==> config.mk <==
export PLATFORM = ihp-sg13g2
export DESIGN_NAME = mux4_rr_arbiter
export DESIGN_NICKNAME = d
export VERILOG_FILES = /design/src/rtl/mux_arb_pkg.sv /design/src/rtl/mux4_bus.sv /design/src/rtl/mux4_rr_arbiter.sv
export SDC_FILE = /design/constraint.sdc
export NUM_CORES = 1
export LEC_CHECK = 0
export BUFFER_PORTS_ARGS = -buffer_cell sg13g2_buf_4
export CORE_MARGIN = 25
export CORE_UTILIZATION = 55
export DETAILED_ROUTE_END_ITERATION = 7
export PLACE_DENSITY = 0.87
export SETUP_SLACK_MARGIN = 0.4
export SYNTH_ARGS = -nofsm -noshare
export SYNTH_HDL_FRONTEND = slang
export SYNTH_SLANG_ARGS = --single-unit
==> constraint.sdc <==
create_clock -name clk -period 3.25 [get_ports clk]
set_input_delay 0.65 -clock clk [delete_from_list [all_inputs] [get_ports clk]]
set_output_delay 0.65 -clock clk [all_outputs]
set_load 0.03 [all_outputs]
==> src/rtl/mux_arb_pkg.sv <==
// Shared types and the round-robin pick function for the 4-way mux arbiter.
package mux_arb_pkg;

   localparam int N_REQ = 4;

   typedef enum logic {IDLE, BUSY} state_t;

   typedef struct packed {
      logic       found;
      logic [1:0] idx;
   } pick_t;

   // First set request at ptr, ptr+1, ptr+2, ptr+3 (mod 4). Scanning downward
   // lets the lowest offset overwrite the others.
   function automatic pick_t rr_pick(input logic [N_REQ-1:0] req, input logic [1:0] ptr);
      pick_t      p;
      logic [1:0] k;
      p = '0;
      for (int i = N_REQ - 1; i >= 0; i--) begin
         k = ptr + 2'(i);
         if (req[k]) begin
            p.found = 1'b1;
            p.idx   = k;
         end
      end
      return p;
   endfunction

endpackage

==> src/rtl/mux4_bus.sv <==
// Combinational 4:1 data mux, zero latency, no flow control of its own.
module mux4_bus #(
   parameter int WIDTH = 8
) (
   input  logic [1:0]       sel,
   input  logic [WIDTH-1:0] in0_data,
   input  logic [WIDTH-1:0] in1_data,
   input  logic [WIDTH-1:0] in2_data,
   input  logic [WIDTH-1:0] in3_data,
   output logic [WIDTH-1:0] out_data
);

   always_comb begin
      out_data = in0_data;
      case (sel)
         2'd0:    out_data = in0_data;
         2'd1:    out_data = in1_data;
         2'd2:    out_data = in2_data;
         default: out_data = in3_data;
      endcase
   end

endmodule

==> src/rtl/mux4_rr_arbiter.sv <==
// Round-robin owner of a shared 4:1 mux: grant in the cycle after req from idle, zero-bubble handover.
// Grant is held while the output is stalled; it rotates after MAX_BURST beats or when req[sel] drops.
module mux4_rr_arbiter
   import mux_arb_pkg::*;
#(
   parameter int WIDTH     = 8,
   parameter int MAX_BURST = 4
) (
   input  logic             clk,
   input  logic             rst_n,
   input  logic [3:0]       req,
   input  logic [WIDTH-1:0] in0_data,
   input  logic [WIDTH-1:0] in1_data,
   input  logic [WIDTH-1:0] in2_data,
   input  logic [WIDTH-1:0] in3_data,
   output logic [3:0]       in_ready,
   output logic [WIDTH-1:0] out_data,
   output logic             out_valid,
   input  logic             out_ready,
   output logic [3:0]       grant,
   output logic [1:0]       sel
);

   localparam logic [7:0] LAST_BEAT = 8'(MAX_BURST - 1);

   state_t           state;
   logic [1:0]       ptr;
   logic [7:0]       cnt;
   logic             busy;
   logic             beat;
   logic             rel;
   logic [1:0]       nxt_ptr;
   pick_t            pick_idle;
   pick_t            pick_rel;
   logic [WIDTH-1:0] mux_out;

   mux4_bus #(.WIDTH(WIDTH)) u_bus (
      .sel      (sel),
      .in0_data (in0_data),
      .in1_data (in1_data),
      .in2_data (in2_data),
      .in3_data (in3_data),
      .out_data (mux_out)
   );

   assign busy      = (state == BUSY);
   assign out_valid = busy & req[sel];
   assign out_data  = busy ? mux_out : '0;
   assign in_ready  = grant & {N_REQ{out_ready}};
   assign beat      = out_valid & out_ready;
   // Burst exhausted, or the owner withdrew without a beat this cycle.
   assign rel       = busy & ((beat && (cnt == LAST_BEAT)) || !req[sel]);
   assign nxt_ptr   = sel + 2'd1;
   assign pick_idle = rr_pick(req, ptr);
   assign pick_rel  = rr_pick(req, nxt_ptr);

   always_ff @(posedge clk or negedge rst_n) begin
      if (!rst_n) begin
         state <= IDLE;
         sel   <= 2'd0;
         grant <= 4'b0000;
         ptr   <= 2'd0;
         cnt   <= 8'd0;
      end else begin
         case (state)
            IDLE: begin
               grant <= 4'b0000;
               if (pick_idle.found) begin
                  sel   <= pick_idle.idx;
                  grant <= 4'b0001 << pick_idle.idx;
                  cnt   <= 8'd0;
                  state <= BUSY;
               end
            end
            BUSY: begin
               if (rel) begin
                  ptr <= nxt_ptr;
                  cnt <= 8'd0;
                  if (pick_rel.found) begin
                     sel   <= pick_rel.idx;
                     grant <= 4'b0001 << pick_rel.idx;
                  end else begin
                     grant <= 4'b0000;
                     state <= IDLE;
                  end
               end else if (beat) begin
                  cnt <= cnt + 8'd1;
               end
            end
            default: begin
               state <= IDLE;
               grant <= 4'b0000;
            end
         endcase
      end
   end

endmodule

==> impl_metrics.ini, run 1 <==
[outcome]
status = complete, no violations

[clock_tree]
clockBufferDepth = 2
cts_num_sinks = 17
cts-root-buf = buf_2
post_cts_resized = 0
clk_latency_ns = 0.20
h-tree-depth = 2
cts_hold_buf = 0
cts_tree = done
cts.clk_slew.worst_paths_ns = 0.07
numCtsBuffers = 5
cts_setup_buffers = 0

[min_path]
holdPathEnd = grant[3]
hold_start = grant[3]
holdPathStages = 2
min_path_type = reg2reg

[place]
place_congestion = 0.534
dp_hpwl_microns = 5490
portBuffers = 57

[worst_setup_path]
critPathTopFamily = buffers and inverters
reg2reg_slack_ns = 1.83
crit_cells = 5
critPathCaptureType = output pin
path_cells = buf_1, buf_1, mux4_1, and2_1, buf_4
r2r_start = sel[1]
worstReg2RegEnd = cnt[7]
crit_type = reg2out
critical_path_buf_inv_count = 3
crit_arrival_ns = 1.45
cp.required_ns = 2.60
critPathLaunchType = register
crit_start = sel[0]
worst_path_most_repeated_cell = buf_1
r2r_cells = 7
max_stage_delay_ns = 0.29
critPathMaxFanout = 7
slowest_stage = dfrbpq_1

[drt]
drcViolationCount = 0
vias_per_cell = 6.35
drtAntennaViolNets = 0
drt_iter0_drc = 131
firstDrtPassIters = 4
finalWirelength_microns = 6370
vias = 1391
drt-wirelength-per-cell_microns = 29.1

[global_routing]
grt_max_degree = 9
grt_first_pass_wirelength_microns = 9890
first_global_vias = 1402
track_usage = 0.0658
grt_antenna_before_repair = 0
overflow = 0

[floorplan]
core_area_sq_mm = 0.00423
ios = 58
fp-row-count = 17
start_util = 0.573
tap_cells = 0
die_w_microns = 116
die_h_microns = 116
dieArea_sq_mm = 0.0135

[yosys]
yosysSeqAreaShare = 0.344
syn_area_sq_mm = 0.00242
synth_ff_type = dfrbpq_1
synth_largest_area_cell = dfrbpq_1
synth_cell_types = 30
synth_fp_nets = 191
ys_seq_elements = 17
synth_top_area_frac = 0.344
ys_warn_count = 1
synth_area_leaders = dfrbpq_1 (34%), mux4_1 (14%), and2_1 (5.6%), o21ai_1 (5.6%), a21oi_1 (3.4%)
synth.avg_cell_area_sq_um = 15.9
syn_inst = 152

[final_layout]
fillers = 190
final_util = 0.775
drive_above_1_share = 0.288
area_growth_pct = 35.3
layout.nets = 257
diodes = 0

[power]
ir_drop_mv = 3.11
leakage_nw = 84.7
pwr_density_cell_mw_per_mm2 = 351
total_power_mw = 1.15

[sta]
fin_setup_tns_ns = 0
rsz0062_at_grt = false
fanout_violations = 0
max_freq_mhz = 476
worst_slew_pin_slew_ns = 0.269
slew_headroom = 0.893
period_needed_ns = 2.10
hold_violations = 0
clock_skew_ns = 0.0115
report.final.slew_viol_count = 0
setup_viol = 0
period_share = 0.646

[job]
cap_viol_max_count = 0
==> cell usage in the layout, fill, tap and decap left out, types with 4 or more instances in the layout <==
master	n
or2_1	6
dfrbpq_1	17
a21oi_1	9
and2_1	15
nand2_1	7
buf_4	57
inv_1	12
mux2_1	4
o21ai_1	15
nand3_1	7
nor3_1	4
buf_1	11
a22oi_1	7
nand2b_1	5
buf_2	5
nor2b_1	5
mux4_1	9
==> where the power goes <==
group          switching [mW]  internal [mW]
logic                   0.316          0.338
registers              0.0449          0.365
clock network          0.0510         0.0334
total                   0.412          0.737
==> through the flow <==
stage	instance area [sq um]	setup WS (ns)	cells	hold WS [ns]
global route	3280	1.06	219	0.341
global placement	3220	1.40	211	0.291
floorplan	2420	1.49	152	0.287
CTS	3280	1.13	219	0.309
finish	3280	1.15	219	0.311
detailed placement	3220	1.38	211	0.294
==> layer usage <==
layer,vias to the layer above,GRT usage,wire (microns)
Metal5,-,0,26
Metal4,4,0,240
Metal3,44,0.0876,2360
Metal2,635,0.188,3740
Metal1,708,-,-
==> tightest hold or removal path: cells and delay by family (launching register included) <==
kind / cells / cell delay [ns]
AOI/OAI and AO/OA: 1 / 0.04
and+or+nand+nor: 1 / 0.04
DFF: 1 / 0.20
==> how the worst max path moves through the flow <==
stage                  endpoint
finish              out_data[7]
global route        out_data[6]
CTS                 out_data[7]
detailed placement  out_data[7]
global placement      out_valid
floorplan             out_valid
==> sequential cells by signal (all words and copies together) (netlist names) <==
name	flops
busy	1
ptr	2
grant	4
sel	2
cnt	8
==> Yosys cell counts (4+ instances only) <==
cell      instances
a22oi_1           7
mux4_1            9
nand2_1           7
nand3_1           7
nor2b_1           5
dfrbpq_1         17
a21oi_1           9
mux2_1            4
nor3_1            4
inv_1             9
nand2b_1          5
o21ai_1          15
buf_1             4
or2_1             6
and2_1           15
==> kinds of logic after synthesis <==
family	synth area share
DFF	0.344
muxes	0.172
buffers and inverters	0.0674
and+or+nand+nor	0.268
xor gates and xnor gates	0.00599
AOI/OAI and AO/OA	0.143
==> layout make-up <==
cell class,instances,area [sq um],share of cell area
clock buffers,5,45.4,0.0138
multi-input cells,117,1430,0.435
flip-flops and latches,17,833,0.254
clock inverters,3,16.3,0.00498
repair buffers,68,907,0.277
inverters,9,49.0,0.0150
(Power assumes the default switching activity.)
==> inputs of run 2 (changes only) <==
--- a/config.mk
+++ b/config.mk
@@ -7,9 +7,9 @@
 export LEC_CHECK = 0
 export BUFFER_PORTS_ARGS = -buffer_cell sg13g2_buf_4
 export CORE_MARGIN = 25
-export CORE_UTILIZATION = 55
+export CORE_UTILIZATION = 46
 export DETAILED_ROUTE_END_ITERATION = 7
-export PLACE_DENSITY = 0.87
+export PLACE_DENSITY = 0.78
 export SETUP_SLACK_MARGIN = 0.4
 export SYNTH_ARGS = -nofsm -noshare
 export SYNTH_HDL_FRONTEND = slang
==> constraint.sdc (replaced) <==
create_clock -name clk -period 1.8 [get_ports clk]
set_input_delay 0.36 -clock clk [delete_from_list [all_inputs] [get_ports clk]]
set_output_delay 0.36 -clock clk [all_outputs]
set_load 0.03 [all_outputs]
==> run 2 against run 1 <==
Die area up 11%. Via count rose by 3.2%. Critical path depth decreased by 1. Hold slack worse by 0.0092 ns. Combinational power rose by 88%. Register-to-register slack lost 1.3 ns. Clock power up 140%. Cell count grew 1.4%. First-iteration DRC count is 17% lower. Critical endpoint unchanged. Largest power group unchanged.
==> impl_metrics.ini, run 2 (synthesis gave the netlist of run 1 again) <==
[final_layout]
top_register = cnt
final_cell_mix = buf_4 (63), dfrbpq_1 (16), and2_1 (15), o21ai_1 (15), inv_1 (12)
layout.nets = 260
diodes = 0
largest_reg_flops = 8
final_common_cell = buf_4
fillers = 239
largestRegisters = cnt (8), grant (4)
area_growth_pct = 38.6
drive_above_1_share = 0.311
multi_input_area_sq_mm = 0.00143
seq_area_sq_um = 835

[clock_tree]
clk_latency_ns = 0.19
numCtsBuffers = 5
cts_num_sinks = 17
clockBufferDepth = 2
cts_hold_buf = 0
cts-root-buf = buf_4
cts.clk_slew.worst_paths_ns = 0.04
h-tree-depth = 2
cts_tree = done

[drt]
route.metal4.wl_microns = 444
metal2_length_microns = 3570
drt_iter0_drc = 109
wl_metal3_microns = 2590
vias_per_cell = 6.46
drtAntennaViolNets = 0
drt-wirelength-per-cell_microns = 29.9
firstDrtPassIters = 4
vias = 1435
finalWirelength_microns = 6630
top_layer_used = Metal5
drcViolationCount = 0

[floorplan]
tap_cells = 0
die_w_microns = 123
ios = 58
fp-row-count = 18
core_area_sq_mm = 0.00490
start_util = 0.494
dieArea_sq_mm = 0.0150
die_h_microns = 123

[power]
total_power_mw = 2.18
ir_drop_mv = 10.8
leakage_nw = 123
pwr_density_cell_mw_per_mm2 = 648

[sta]
worst_slew_pin_slew_ns = 0.300
period_share = 0.747
period_needed_ns = 1.34
rsz0062_at_grt = false
fin_ws_ns = 0.455
hold_violations = 0
clock_skew_ns = 0.00651
fin_setup_tns_ns = 0
slew_headroom = 0.880
report.final.slew_viol_count = 0
setup_viol = 0
max_freq_mhz = 744
fanout_violations = 0

[worst_setup_path]
crit_arrival_ns = 0.98
cp.required_ns = 1.44
critPathMaxFanout = 8
crit_type = reg2out
critPathLaunchType = register
critPathCaptureType = output pin

[place]
portBuffers = 57
place_congestion = 0.556
place_ws_ns = 0.326
dp_hpwl_microns = 5500

[global_routing]
grt_first_pass_wirelength_microns = 10000
grt_antenna_before_repair = 0
first_global_vias = 1359
grt_max_degree = 9
track_usage = 0.0599
overflow = 0

[job]
cap_viol_max_count = 0

[outcome]
status = complete, no violations

[min_path]
min_path_type = reg2reg
==> run 2: cell count changes in the layout (fill, tap and decap cells not counted), sizes merged <==
| cell | change |
|---|---|
| buf | +3 |
==> run 2: stage by stage <==
step | utilization | hold slack, ns | instance area [sq um] | instances
global route | 0.685 | 0.320 | 3360 | 222
CTS | 0.679 | 0.303 | 3330 | 219
global placement | 0.657 | 0.296 | 3220 | 211
floorplan | - | 0.287 | 2420 | 152
finish | 0.685 | 0.302 | 3360 | 222
detailed placement | 0.657 | 0.292 | 3220 | 211
==> run 2: final cells by class <==
cell class	count	area share
clock inverters	3	0.00486
inverters	9	0.0146
clock buffers	5	0.0216
flip-flops and latches	17	0.249
multi-input cells	117	0.425
repair buffers	71	0.285
==> run 2: metal layers <==
metal | vias to the layer above | GRT usage
Metal1 | 717 | -
Metal2 | 628 | 0.164
Metal3 | 88 | 0.0846
Metal4 | 2 | 0
Metal5 | - | 0
==> run 2: report_power, final <==
part           switching [mW]  internal [mW]
clock network          0.0968          0.107
logic                   0.584          0.642
registers              0.0819          0.665
total                   0.763           1.41
==> run 2: final timing paths <==
check,startpoint,endpoint,slack (ns),cells past startpoint
max in group asynchronous,rst_n,cnt[4],1.14,2
min in group asynchronous,rst_n,sel[1],0.35,1
max reg2reg,sel[0],cnt[7],0.57,6
min,grant[3],grant[3],0.30,2
max,sel[0],out_data[7],0.46,4
min reg2reg,grant[3],grant[3],0.30,2
==> run 2: worst max-delay path: stages (launching register included) <==
cell and delay (ns):
dfrbpq_2 0.25, buf_8 0.13, mux4_1 0.23, and2_1 0.08, buf_4 0.09
==> run 2: what timing repair did <==
action,in CTS,in global routing
setup endpoints to repair,9,13
pin swaps,0,1
hold endpoints to repair,0,0
setup buffers,0,3
resized for setup,6,2
gates cloned,0,0
==> inputs of run 3 (changes only) <==
==> constraint.sdc (replaced) <==
create_clock -name clk -period 1.2 [get_ports clk]
set_input_delay 0.24 -clock clk [delete_from_list [all_inputs] [get_ports clk]]
set_output_delay 0.24 -clock clk [all_outputs]
set_load 0.03 [all_outputs]
==> run 3 against run 2 <==
The run now ends with negative setup slack unresolved. Worst setup slack got worse by 0.47 ns. Via count up 9.4%. Final area grew 18%. Wire length rose by 8.1%. Clock power increased by 45%. Total power up 86%. Sequential share of layout area shrank 3.4 points. Critical endpoint is now sel[1]. Non-clock buffer count rose by 28. Highest routed layer is now Metal4. Sequential power is 54% higher. Count of clock-buffer cells in the layout is the same. Critical path depth is 4 higher. Register-to-register slack lost 0.59 ns. Largest power group unchanged.
==> impl_metrics.ini, run 3 (synthesis gave the netlist of run 1 again) <==
[floorplan]
die_w_microns = 123
start_util = 0.494
ios = 58
dieArea_sq_mm = 0.0150
die_h_microns = 123
tap_cells = 0
fp-row-count = 18
core_area_sq_mm = 0.00490

[sta]
fin_ws_ns = -0.0180
period_share = 1.02
setup_viol = 2
fanout_violations = 0
slew_headroom = 0.893
max_freq_mhz = 821
clock_skew_ns = 0.00556
fin_hold_ws_ns = 0.266
report.final.slew_viol_count = 0
period_needed_ns = 1.22
worst_slew_pin_slew_ns = 0.267
hold_violations = 0
rsz0062_at_grt = true

[final_layout]
layout.cells.non_filler = 250
final_common_cell = buf_4
final_util = 0.811
largest_reg_flops = 8
layout.nets = 288
final_cell_mix = buf_4 (48), buf_1 (24), buf_8 (18), and2_1 (15), o21ai_1 (15)
area_growth_pct = 64.0
largestRegisters = cnt (8), grant (4)
diodes = 0
drive_above_1_share = 0.404
fillers = 182
final_cell_area_sq_mm = 0.00397
top_register = cnt

[place]
place_congestion = 0.588
portBuffers = 57
dp_cells = 220
placed_area_sq_mm = 0.00329
dp_hpwl_microns = 5560

[worst_setup_path]
critPathLaunchType = register
crit_arrival_ns = 1.29
cp.required_ns = 1.27
crit_type = reg2reg
critPathMaxFanout = 4
critPathCaptureType = register

[clock_tree]
cts_num_sinks = 17
cts.clk_slew.worst_paths_ns = 0.04
cts_hold_buf = 0
clk_latency_ns = 0.18
cts_tree = done
numCtsBuffers = 5
clockBufferDepth = 2
cts-root-buf = buf_4
h-tree-depth = 2

[outcome]
violations = negative setup slack
status = complete, but fails checks

[drt]
finalWirelength_microns = 7170
drcViolationCount = 0
vias = 1570
drt-wirelength-per-cell_microns = 28.7
firstDrtPassIters = 4
drtAntennaViolNets = 0
vias_per_cell = 6.28
drt_iter0_drc = 192

[min_path]
min_path_type = in2async

[global_routing]
track_usage = 0.0625
grt_max_degree = 9
grt_antenna_before_repair = 0
overflow = 0
first_global_vias = 1534
grt_first_pass_wirelength_microns = 10600

[power]
total_power_mw = 4.06
leakage_nw = 104
pwr_density_cell_mw_per_mm2 = 1020
ir_drop_mv = 10.6

[job]
cap_viol_max_count = 0
-- run 3: worst max-delay path: stages, from the launching register on --
cell and delay, ns:
dfrbpq_2 0.24, buf_1 0.11, buf_8 0.08, inv_1 0.04
a221oi_1 0.22, buf_1 0.13, nor3_2 0.04, a21o_1 0.13
mux2_1 0.12
-- run 3: path summary, 6_finish.rpt --
kind	end	slack, ns	start	cells past startpoint
worst max-delay path	sel[1]	-0.02	sel[0]	8
worst min-delay path	ptr[1]	0.27	rst_n	1
worst max register to register	sel[1]	-0.02	sel[0]	8
worst min register to register	grant[2]	0.33	grant[2]	2
max in group asynchronous	cnt[5]	0.65	rst_n	2
min in group clk	grant[2]	0.33	grant[2]	2
-- run 3: layout make-up --
cell class | instances | area [sq um] | share of cell area
inverter | 9 | 61.7 | 0.0155
multi-input combinational | 117 | 1480 | 0.371
clock inverter | 3 | 16.3 | 0.00411
timing repair buffer | 99 | 1500 | 0.376
clock buffer | 5 | 72.6 | 0.0183
sequential | 17 | 851 | 0.214
-- run 3: repair_timing --
| item | in CTS | in global routing |
|---|---|---|
| setup buffers | 12 | 10 |
| endpoints found under the setup margin | 31 | 31 |
| gates resized for setup | 40 | 25 |
| pin swaps | 8 | 7 |
-- run 3: power breakdown --
part | switching (mW) | total [mW] | internal [mW]
logic | 1.07 | 2.61 | 1.55
registers | 0.132 | 1.15 | 1.02
clock network | 0.135 | 0.296 | 0.160
total | 1.33 | 4.06 | 2.73
-- run 3: per-layer routing --
metal / vias to the layer above / track usage / wire [microns]
Metal5: - / 0 / 0
Metal4: 0 / 0 / 370
Metal3: 76 / 0.0901 / 2860
Metal2: 725 / 0.169 / 3940
Metal1: 769 / - / -
-- run 3: through the flow --
step / setup WS, ns / TNS, ns
floorplan: 0.0378 / 0
global placement: 0.0320 / 0
detailed placement: 0.0183 / 0
CTS: 0.0177 / 0
global route: -0.0692 / -0.254
finish: -0.0180 / -0.0267
